File: src/rtl/barrel_shift.sv
// ---------------------------------------------------------------------------
// barrel_shift -- registered logarithmic barrel rotator
//
// Rotates the data word `a` by `amt` bit positions, right when `direction`
// is 1 and left when it is 0. The result is a pure circular rotate, so no
// bits are lost and nothing is shifted in.
//
// Rotate right is y[i] = a[(i + amt) mod WIDTH].
// Rotate left is y[i] = a[(i - amt) mod WIDTH].
//
// Only one rotate-right network is built. A left rotate bit-reverses the
// word on the way in and again on the way out, which mirrors the right
// network into a left one.
//
// The network has AMT_W stages. Stage k rotates right by 2**k when
// amt[k] = 1. The stages are grouped into two parts:
//   * the "front" part holds the 1- and 2-position stages;
//   * the "back" part holds the remaining stages.
//
// Parameters
//   WIDTH  data width; a power of two from 2 to 64
//   AMT_W  shift-amount width; must equal log2(WIDTH)
//
// Ports
//   clk        in   rising-edge clock
//   reset      in   synchronous active-high reset; clears y and all
//                   pipeline registers
//   a          in   [WIDTH-1:0]  data word to rotate
//   amt        in   [AMT_W-1:0]  rotate distance, 0..WIDTH-1
//   direction  in   1 = rotate right (toward LSB), 0 = rotate left
//   y          out  [WIDTH-1:0]  registered rotate result
//
// Configuration macro: BARREL_SHIFT_PIPE_EN
//   Undefined (default): latency is 1 cycle.
//   Defined: the front-part output is registered, together with
//   direction and amt, before the back part. Latency becomes 2 cycles
//   and a new result is still produced every cycle.
// ---------------------------------------------------------------------------
module barrel_shift #(
    parameter int WIDTH = 8,
    parameter int AMT_W = 3
) (
    input  logic             clk,
    input  logic             reset,
    input  logic [WIDTH-1:0] a,
    input  logic [AMT_W-1:0] amt,
    input  logic             direction,
    output logic [WIDTH-1:0] y
);

    // Number of stages in the front part (the 1- and 2-position stages).
    // For narrow words this covers every stage.
    localparam int SPLIT = (AMT_W < 2) ? AMT_W : 2;

    // Mirror a word end-for-end. This turns the right network into a left one.
    function automatic logic [WIDTH-1:0] bit_rev(input logic [WIDTH-1:0] v);
        logic [WIDTH-1:0] r;
        for (int i = 0; i < WIDTH; i++) begin
            r[i] = v[WIDTH-1-i];
        end
        return r;
    endfunction

    logic [WIDTH-1:0] front_s [0:SPLIT];
    logic [WIDTH-1:0] back_s  [SPLIT:AMT_W];
    logic [WIDTH-1:0] mid_s;
    logic [AMT_W-1:0] amt_back_s;
    logic             dir_back_s;
    logic [AMT_W-1:0] amt_stage_s;
    logic [WIDTH-1:0] y_d;
    logic [WIDTH-1:0] y_q;

    // Stage select bits. Front stages take amt directly; back stages take
    // the copy of amt that travels with the data (delayed when the
    // pipeline register is present).
    always_comb begin
        amt_stage_s = amt_back_s;
        for (int k = 0; k < SPLIT; k++) begin
            amt_stage_s[k] = amt[k];
        end
    end

    // Left rotates enter the right network mirrored.
    assign front_s[0] = direction ? a : bit_rev(a);

    genvar k;
    generate
        for (k = 0; k < SPLIT; k++) begin : g_front
            localparam int SH = 1 << k;
            // A rotate right by SH moves the low SH bits to the top.
            assign front_s[k+1] = amt_stage_s[k]
                ? {front_s[k][SH-1:0], front_s[k][WIDTH-1:SH]}
                : front_s[k];
        end

        for (k = SPLIT; k < AMT_W; k++) begin : g_back
            localparam int SH = 1 << k;
            assign back_s[k+1] = amt_stage_s[k]
                ? {back_s[k][SH-1:0], back_s[k][WIDTH-1:SH]}
                : back_s[k];
        end
    endgenerate

`ifdef BARREL_SHIFT_PIPE_EN
    logic [WIDTH-1:0] mid_q;
    logic [AMT_W-1:0] amt_mid_q;
    logic             dir_mid_q;

    // Register the front-part result. Direction and amt are registered with
    // it so the back part and the output un-mirror act on the same
    // transaction.
    always_ff @(posedge clk) begin
        if (reset) begin
            mid_q     <= '0;
            amt_mid_q <= '0;
            dir_mid_q <= 1'b0;
        end else begin
            mid_q     <= front_s[SPLIT];
            amt_mid_q <= amt;
            dir_mid_q <= direction;
        end
    end

    assign mid_s      = mid_q;
    assign amt_back_s = amt_mid_q;
    assign dir_back_s = dir_mid_q;
`else
    assign mid_s      = front_s[SPLIT];
    assign amt_back_s = amt;
    assign dir_back_s = direction;
`endif

    assign back_s[SPLIT] = mid_s;

    // Undo the input mirror for left rotates.
    assign y_d = dir_back_s ? back_s[AMT_W] : bit_rev(back_s[AMT_W]);

    // Output register. Inputs sampled during reset are discarded.
    always_ff @(posedge clk) begin
        if (reset) begin
            y_q <= '0;
        end else begin
            y_q <= y_d;
        end
    end

    assign y = y_q;

endmodule

File: config.mk
export PLATFORM = ihp-sg13g2
export DESIGN_NAME = barrel_shift
export DESIGN_NICKNAME = d
export VERILOG_FILES = /design/src/rtl/barrel_shift.sv
export SDC_FILE = /design/constraint.sdc
export NUM_CORES = 1
export LEC_CHECK = 0
export ABC_AREA = 1
export BUFFER_PORTS_ARGS = -buffer_cell sg13g2_buf_2
export CAP_MARGIN = 20
export CORE_AREA = 24 24 87 90
export CTS_CLUSTER_DIAMETER = 120
export DETAILED_ROUTE_END_ITERATION = 12
export DIE_AREA = 0 0 111 114
export PLACE_DENSITY = 0.64
export SETUP_SLACK_MARGIN = 0.4
export SYNTH_ARGS = -nofsm -noshare
export SYNTH_HDL_FRONTEND = slang
export SYNTH_SLANG_ARGS = --single-unit
File: constraint.sdc
create_clock -name clk -period 1.26 [get_ports clk]
set_clock_uncertainty 0.1 [all_clocks]
set_input_delay 0.126 -clock clk [delete_from_list [all_inputs] [get_ports clk]]
set_output_delay 0.126 -clock clk [all_outputs]
set_load 0.05 [all_outputs]
# Yosys cells after proc, flatten, opt, wreduce, memory -nomap -nowiden
# Index checks and enable logic that the tools add are counted.
[op_classes]
n_mux = 5
[ops]
columns = ["op", "count"]
rows = [
  ["8-bit 2-to-1 mux", 5],
]
[word_totals]
register_bits = 8
in_bits = 14
out_inout_bits = 8

# Depth between registers and ports, before layout
# Gate-level depths: netlist of the first run.
[depth]
word_depth = 5
ltp_mapped = 11

# Worst setup path before layout of the first run
# Ideal clock, no wire load.
[synth_timing]
path_kind = "input port to flip-flop"
start = "in direction"
end = "reg y_q[3] (netlist: y[3])"
t_arrival_ps = 712
required_ps = 1042
setup_slack_ps = 330
path_stages = 9
n_path_buf = 2
cell_sequence = "buf_16 -> buf_8 -> nand2_2 -> nand3_1 -> nand3_1 -> nand3_1 -> nand2_2 -> nand2_2 -> nor2b_2"
[synth_between]
elab_chain_cells = 5
[synth_rtl]
columns = ["element", "line_no", "text"]
rows = [
  ["start: declaration", "47", "input logic direction,"],
  ["8-bit 2-to-1 mux", "84", "assign front_s[0] = direction ? a : bit_rev(a);"],
  ["8-bit 2-to-1 mux (2 in a row)", "92", "? {front_s[k][SH-1:0], front_s[k][WIDTH-1:SH]}"],
  ["8-bit 2-to-1 mux", "99", "? {back_s[k][SH-1:0], back_s[k][WIDTH-1:SH]}"],
  ["8-bit 2-to-1 mux *", "136", "assign y_d = dir_back_s ? back_s[AMT_W] : bit_rev(back_s[AMT_W]);"],
  ["end signal: assignment", "143", "y_q <= y_d;"],
  ["end: declaration", "71", "logic [WIDTH-1:0] y_q;"],
]
# Mark *: on every way between the ends. The rest lies on a longest branch, timed or not.
# A chain may end at the register's enable or synchronous reset.

# Worst setup path in the final report of the first run
[layout_timing]
start = "in direction"
end = "reg y_q[5] (netlist: y[5])"
# The elaborated chain is that of the path after synthesis.

==> impl_results.md, run 1 <==
- Starting Density: 0.4084
- Leak pwr: 130.0 nW
- Max_slew headroom: 0.9179
- Area grow syn2layout: 19.51%
- CP Class: in -> reg
- GRT overflow: 0
- Clock power share: 0.131
- Netlist cell types: 13
- Share of layout cells above drive strength 1: 0.3910
- Sink Count: 8
- Most frequent CP cell: nand3_1
- ANT nets after route: 0
- First-pass GRT wire length: 5011 um
- CTS Hold Bufs: 0
- Final period utilization: 0.6969
- Comb pwr share: 0.348
- Switch share: 0.2786
- Setup_tns: 0 ps
- Metal2 wire length: 1870 um
- Final Setup Violations: 0
- Pin count of the biggest net entering global routing: 9
- Max reg flops: 8
- Number of max-cap violations: 0
- N_taps: 0
- Flop pwr share: 0.521
- Slowest stage delay, CP: 110 ps
- Delay-heaviest family, CP: simple AND/OR/NAND/NOR gates
- Die W: 111 um
- Clock transition at the registers of the reported paths: 50 ps
- Routability cong.: 0.4828
- Post-route cell area: 1856 sq um
- Vias in the first global route: 866
- CTS buffer count: 3
- Outcome: finished, final reports clean
- Initial antenna violation count: 0
- Wire per inst: 18.67 um
- Worst slew pin tran: 205.8 ps
- IO Port Bufs: 21
- Synth warnings: 1
- IO Pins: 22
- CORE AREA: 3803 sq um
- F_max: 1.139 GHz
- Fin util: 0.4881
- Max-fanout violation count: 0
- Slowest CP cell: nand3_1
- Post-Syn Area per Cell: 12.53 sq um
- Startpoint types: primary input
- Site Rows: 16
- Setup repair bufs after CTS: 0
- Multi-input logic area: 965.3 sq um
- Hold crit path type: in -> reg
- Fin crit period: 878.1 ps
- WP data required: 1190 ps
- Mapped cell area: 1553 sq um
- Metal3 routed WL: 1032 um
- Via density per instance: 5.244
- RSZ-0062 raised after global routing: true
- Worst Setup End Kind: register
- CP max FO: 7
- Post-DP HPWL: 2535 um
- Sequential-to-total area share from yosys stat: 0.2523
- Worst VDD drop: 3.259 mV
- Metal4 WL: 9 um
- Critical-path cell list: buf_16, inv_16, buf_16, nand2_2, nand3_1, nand3_1, nand3_1, nand2_2, nand2_1, nor2b_2
- Int Power: 0.5155 mW
- Final net count: 172
- Psw: 0.1991 mW
- DP Area: 1696 sq um
- H-tree Lvls: 1
- Die footprint: 12650 sq um
- ANT cells: 0
- Crit path buf inv count: 3
- Fillcell total: 253
- Hold Slack: 111.2 ps
- Initial DRC count: 77
- CTS tree: built
- Vias: 818
- Final Slew Violations: 0
- Max Root-Sink Buffers: 2
- Design Power: 0.7147 mW
- Hold Violations, Final: 0
- Critical Path AT: 810 ps
- Remaining routing DRC violations: 0
- CTS root buffer: buf_2
- Highest routed layer: Metal4
- Die height: 114 um
- Pwr/cell area: 385.1 nW/um^2
- DR pass1 iterations: 4
- FF/Latch Area: 391.9 sq um
- Syn Inst Count: 124
- #FFs+latches synth: 8
- Gr usage total: 0.03484
- Routed Wire Length: 2913 um
-- cells in the final DEF (no fill, tap or decap), types with 2 or more instances in the layout --
cell / Yosys / layout
nor2b_2: 5 / 5
buf_2: 2 / 23
buf_1: 0 / 4
nand2_2: 17 / 25
tiehi: 1 / 8
nand2_1: 31 / 23
inv_2: 3 / 2
dfrbpq_1: 8 / 8
nor2b_1: 3 / 3
buf_16: 2 / 2
buf_8: 2 / 2
nand3_1: 48 / 48
-- through the flow --
step	worst slack, ps	std cells
3_3_place_gp	84.35	153
3_5_place_dp	72.59	153
5_1_grt	293.4	156
6_report	381.9	156
2_1_floorplan	338.5	131
4_1_cts	385.5	156
-- layer usage --
layer   vias to the layer above  track usage
Metal1                      473            -
Metal5                        -            0
Metal4                        0            0
Metal2                      341      0.09796
Metal3                        4      0.04831
-- power groups by stage --
stage,Combinational (mW),Sequential (mW),Clock [mW]
6_report,0.249,0.372,0.0937
5_1_grt,0.275,0.372,0.112
4_1_cts,0.242,0.372,0.0988
3_5_place_dp,0.227,0.376,0
3_3_place_gp,0.225,0.376,0
2_1_floorplan,0.146,0.416,0
-- final timing paths --
path / startpoint / end / slack (ps) / depth (start not counted)
worst max-delay path: direction / y[5] / 380 / 10
worst min-delay path: reset / y[4] / 110 / 4
-- logic make-up (layout without fill, tap and decap cells) --
kind of cell           count (synthesis)  after routing  synth area share
buffers and inverters                 11             36            0.1402
AND/OR/NAND/NOR                      104            104            0.6028
other                                  1              8          0.004673
flip-flops                             8              8            0.2523
-- timing repair --
| action | in CTS | in global routing |
|---|---|---|
| pin swaps | 21 | 18 |
| setup endpoints to repair | 8 | 8 |
| hold endpoints to repair | 0 | 0 |
| cloned | 0 | 0 |
| resized for setup | 10 | 9 |
-- cells in the mapped netlist, drive strengths merged --
library cell / count / share of area
inv: 5 / 0.040
buf: 6 / 0.10
nand2: 48 / 0.26
nor2b: 8 / 0.058
nand3: 48 / 0.28
tiehi: 1 / 0.0047
dfrbpq: 8 / 0.25
-- final cells by class --
class                           instances  area share
Sequential cell                         8      0.2111
Clock buffer                            3     0.01466
Inverter                                5     0.03519
Multi-Input combinational cell        104      0.5200
Timing Repair Buffer                   28      0.1877
Tie cell                                8     0.03128
Note: power is estimated with default switching activity, not from simulation.
==> run 2, diff against run 1 <==
- ABC_AREA: 1 -> 0
- PLACE_DENSITY: 0.64 -> 0.62
- clock period: 1.26 -> 0.8 ns (I/O delays scaled with it)
==> run 2 against run 1 <==
Die area did not move. Critical endpoint is now y[4]. Sequential power up 65%. Utilization grew 5.1 points. Final area increased by 10%. Critical path depth shrank 5. Non-clock buffer count increased by 21. The run now ends with negative setup slack unresolved. Critical path type unchanged. Via count decreased by 9.9%. Largest power group unchanged.
==> impl_results.md, run 2 <==
- Site Rows: 16
- Vias in the first global route: 727
- Vias: 737
- Most frequent CP cell: mux4_1
- Post-DP HPWL: 2465 um
- Critical Path AT: 850 ps
- Max reg flops: 8
- Number of max-cap violations: 0
- GRT overflow: 0
- Synth top area share: 0.3560
- ANT cells: 0
- CTS root buffer: buf_2
- Most frequent cell after synthesis: mux4_1
- Syn Inst Count: 71
- Slowest CP cell: mux4_1
- Fillcell total: 202
- Sink Count: 8
- DR pass1 iterations: 4
- Slowest stage delay, CP: 300 ps
- Most used DFF post-synth: dfrbpq_1
- Post-Syn Area per Cell: 19.60 sq um
- Final setup margin: -101.9 ps
- Worst VDD drop: 1.782 mV
- Synth area leader: mux4_1
- Routability cong.: 0.5188
- Psw: 0.3126 mW
- #FFs+latches synth: 8
- Commonest non-fill, non-tap cell in the layout: buf_2
- N_taps: 0
- Leak pwr: 128.6 nW
- H-tree Lvls: 1
- Die height: 114 um
- CORE AREA: 3803 sq um
- Area grow syn2layout: 47.20%
- IO Pins: 22
- Synth warnings: 1
- Critical-path cell list: buf_16, xor2_1, mux4_1, mux4_1, nor2b_1
- Final Slew Violations: 0
- Max_slew headroom: 0.9281
- Clock power share: 0.135
- Pre-CTS setup slack: -336.6 ps
- Worst slew pin tran: 180.4 ps
- Flop pwr share: 0.485
- Pwr/cell area: 616.5 nW/um^2
- Pin count of the biggest net entering global routing: 9
- ANT nets after route: 0
- RSZ-0062 raised after global routing: true
- Remaining routing DRC violations: 0
- Clock transition at the registers of the reported paths: 50 ps
- Hold Violations, Final: 0
- CTS buffer count: 3
- Comb pwr share: 0.381
- Routed Wire Length: 2955 um
- Outcome: finished with violations
- Gr usage total: 0.03262
- DP Area: 1794 sq um
- Hold crit path type: in -> reg
- Sequential-to-total area share from yosys stat: 0.2816
- Fin crit period: 901.9 ps
- Startpoint types: primary input
- Placed cells: 118
- CP Class: in -> reg
- WP data required: 750 ps
- CP max FO: 6
- Die footprint: 12650 sq um
- Most frequent cells in the layout: 23 x buf_2, 19 x buf_1, 13 x mux4_1, 10 x buf_8, 9 x nor2_1
- Final Setup Violations: 8
- Starting Density: 0.3659
- Commonest cells in the netlist: 13 x mux4_1, 9 x nor2_1, 8 x dfrbpq_1
- Share of layout cells above drive strength 1: 0.3492
- Final net count: 141
- Non-Filler Instances: 126
- CTS tree: built
- Post-route cell area: 2048 sq um
- Die W: 111 um
- Final period utilization: 1.127
- F_max: 1.109 GHz
- Via density per instance: 5.849
- First-pass GRT wire length: 4586 um
- Mapped cell area: 1392 sq um
- Max-fanout violation count: 0
- Max Root-Sink Buffers: 2
- Violated checks: negative setup slack
- Worst Setup End Kind: register
- Initial DRC count: 51
- IO Port Bufs: 21
- Switch share: 0.2475
- Initial antenna violation count: 0
- Setup_tns: -594.0 ps
- Area contributors post-synth: mux4_1 36%, dfrbpq_1 28%, mux2_1 5.2%, nor2_1 4.7%, o21ai_1 3.9%
- Netlist cell types: 19
- Int Power: 0.9502 mW
- Wire per inst: 23.45 um
==> run 2: cell count changes after synthesis, moves of 6 or more <==
cell / delta
mux4_1: +13
nand2_2: -17
nand2_1: -30
o21ai_1: +6
nor2_1: +9
nand3_1: -48
==> run 2: metal layers <==
metal / wire length (um) / share of wire / global-route usage
Metal4: 40 / 0.014 / 0.001157
Metal5: 0 / 0 / 0
Metal3: 1252 / 0.42 / 0.05030
Metal2: 1662 / 0.56 / 0.08369
==> run 2: through the flow <==
| step | hold slack [ps] | util | power (mW) |
|---|---|---|---|
| 6_report | 19.41 | 0.5386 | 1.263 |
| 5_1_grt | 3.175 | 0.5386 | 1.327 |
| 4_1_cts | 18.63 | 0.5386 | 1.264 |
| 3_5_place_dp | 172.3 | 0.4719 | 1.014 |
| 3_3_place_gp | 170.3 | 0.4719 | 1.008 |
| 2_1_floorplan | 196.1 | - | 0.8866 |
==> run 2: power by group through the flow <==
| stage | registers (mW) | logic [mW] | clock network [mW] |
|---|---|---|---|
| final | 0.612 | 0.481 | 0.170 |
| after global routing | 0.612 | 0.514 | 0.201 |
| after CTS | 0.611 | 0.482 | 0.171 |
| after detailed placement | 0.609 | 0.404 | 0 |
| after global placement | 0.609 | 0.399 | 0 |
| after floorplan | 0.679 | 0.208 | 0 |
==> run 2: kinds of logic (layout without fill, tap and decap cells) <==
family	count (synthesis)	after routing	synth area share
buf+inv	5	53	0.03912
flops	8	8	0.2816
xor+xnor	1	1	0.01043
mux	17	17	0.4081
other cells	1	8	0.005216
simple gates	26	26	0.1617
compound gates	13	13	0.09377
==> run 2: final cells by class <==
class / count / area [sq um] / area share
Sequential cell: 8 / 404.6 / 0.1975
Tie cell: 8 / 58.06 / 0.02834
Timing Repair Buffer: 49 / 593.3 / 0.2896
Multi-Input combinational cell: 57 / 958.0 / 0.4677
Clock buffer: 4 / 34.47 / 0.01683
==> run 2: timing repair <==
| action | CTS | global route |
|---|---|---|
| resized for setup | 25 | 0 |
| pin swaps | 4 | 1 |
| setup buffers | 4 | 0 |
| setup endpoints to repair | 16 | 16 |
| hold buffers | 0 | 0 |
==> run 2: worst paths after layout <==
| kind | startpoint | endpoint | slack [ps] | depth (start not counted) |
|---|---|---|---|---|
| setup / recovery | amt[0] | y[4] | -100 | 5 |
| hold / removal | reset | y[7] | 20 | 2 |
==> run 2: worst max-delay path, delay by kind of cell <==
family                    cells  cell delay, ps
muxes                         2             490
buffers and inverters         1              50
xor gates and xnor gates      1             160
and+or+nand+nor               1              70
==> run 3, diff against run 2 <==
- PLACE_DENSITY: 0.62 -> 0.59
- clock period: 0.8 -> 0.95 ns (I/O delays scaled with it)
==> run 3 against run 2 <==
Cell count decreased by 2.4%. Non-clock buffer count shrank 2. Highest routed layer unchanged. Critical path depth stayed put. Worst setup slack gained 140 ps. The flow now finishes without violations.
==> impl_results.md, run 3 (synthesis gave the netlist of run 2 again) <==
- Setup_tns: 0 ps
- Final net count: 139
- Pwr/cell area: 509.8 nW/um^2
- Via density per instance: 6.041
- Initial DRC count: 59
- Sink Count: 8
- H-tree Lvls: 1
- Routed Wire Length: 2902 um
- Pin count of the biggest net entering global routing: 9
- Final Setup Violations: 0
- Hold Slack: 17.85 ps
- Initial antenna violation count: 0
- Max_slew headroom: 0.9234
- Remaining routing DRC violations: 0
- Post-DP HPWL: 2346 um
- Die footprint: 12650 sq um
- Number of max-cap violations: 0
- IO Port Bufs: 21
- DR pass1 iterations: 4
- F_max: 1.097 GHz
- Max-fanout violation count: 0
- Clock transition at the registers of the reported paths: 40 ps
- Site Rows: 16
- Fillcell total: 217
- N_taps: 0
- IO Pins: 22
- Die W: 111 um
- Starting Density: 0.3659
- Final period utilization: 0.9596
- CP max FO: 6
- Hold Violations, Final: 0
- Hold crit path type: in -> reg
- WP data required: 890 ps
- Area grow syn2layout: 47.33%
- Most frequent cells in the layout: 22 x buf_2, 15 x buf_1, 13 x mux4_1, 10 x buf_8, 8 x tiehi
- CTS buffer count: 3
- RSZ-0062 raised after global routing: true
- GRT overflow: 0
- Outcome: finished, final reports clean
- Worst Setup End Kind: register
- Leak pwr: 125.0 nW
- Share of layout cells above drive strength 1: 0.3577
- Wire per inst: 23.59 um
- FF/Latch Area: 397.4 sq um
- CP Class: in -> reg
- CTS root buffer: buf_2
- Fin crit period: 911.6 ps
- Final Slew Violations: 0
- CORE AREA: 3803 sq um
- Commonest non-fill, non-tap cell in the layout: buf_2
- Final setup margin: 38.40 ps
- Vias: 743
- Vias in the first global route: 758
- Gr usage total: 0.03295
- Max reg flops: 8
- Worst slew pin tran: 192.1 ps
- Routability cong.: 0.5086
- ANT cells: 0
- First-pass GRT wire length: 4687 um
- Multi-input logic area: 976.1 sq um
- Startpoint types: primary input
- ANT nets after route: 0
- Pre-CTS setup slack: -165.7 ps
- Die height: 114 um
- Critical Path AT: 850 ps
- CTS tree: built
- Max Root-Sink Buffers: 2
- Worst VDD drop: 1.860 mV
==> run 3: cell types whose count changed in the layout (fill, tap and decap cells not counted), sizes merged <==
cell	delta
buf	-3
==> run 3: path summary, 6_finish.rpt <==
| check | start | slack (ps) | endpoint | depth (start not counted) |
|---|---|---|---|---|
| worst max-delay path | amt[0] | 40 | y[4] | 5 |
| worst min-delay path | reset | 20 | y[4] | 2 |
==> run 3: stage by stage <==
stage / total power, mW / utilization / instances / area, sq um
final: 1.045 / 0.5391 / 123 / 2050
after global routing: 1.092 / 0.5391 / 123 / 2050
after CTS: 1.036 / 0.5281 / 123 / 2009
after detailed placement: 0.8416 / 0.4666 / 118 / 1774
after global placement: 0.8387 / 0.4666 / 118 / 1774
after floorplan: 0.7371 / - / 78 / 1471
==> run 3: final cells by class <==
class	instances	share of cell area
clock buffer	3	0.01327
multi-input combinational	57	0.4761
sequential	8	0.1938
tie	8	0.02832
timing repair buffer	47	0.2885
==> run 3: critical path: stages <==
cell	delay [ps]
buf_16	50
xor2_1	150
mux4_1	290
mux4_1	190
nor2b_1	70
==> run 3: what timing repair did <==
action | CTS | global route
setup buffers | 2 | 0
setup endpoints to repair | 16 | 16
resized for setup | 25 | 8
hold buffers | 0 | 0
pin swaps | 2 | 2
==> run 3: per-layer routing <==
| layer | part of all wire | wire [um] | GRT usage | up-vias |
|---|---|---|---|---|
| Metal5 | 0 | 0 | 0 | - |
| Metal3 | 0.44 | 1287 | 0.05144 | 12 |
| Metal4 | 0.011 | 33 | 0 | 0 |
| Metal1 | - | - | - | 398 |
| Metal2 | 0.54 | 1581 | 0.08484 | 333 |
==> run 3: power breakdown <==
group | internal, mW | switching, mW | total (mW)
clock network | 0.0621 | 0.0616 | 0.124
logic | 0.227 | 0.184 | 0.411
registers | 0.499 | 0.0115 | 0.510
total | 0.788 | 0.257 | 1.05
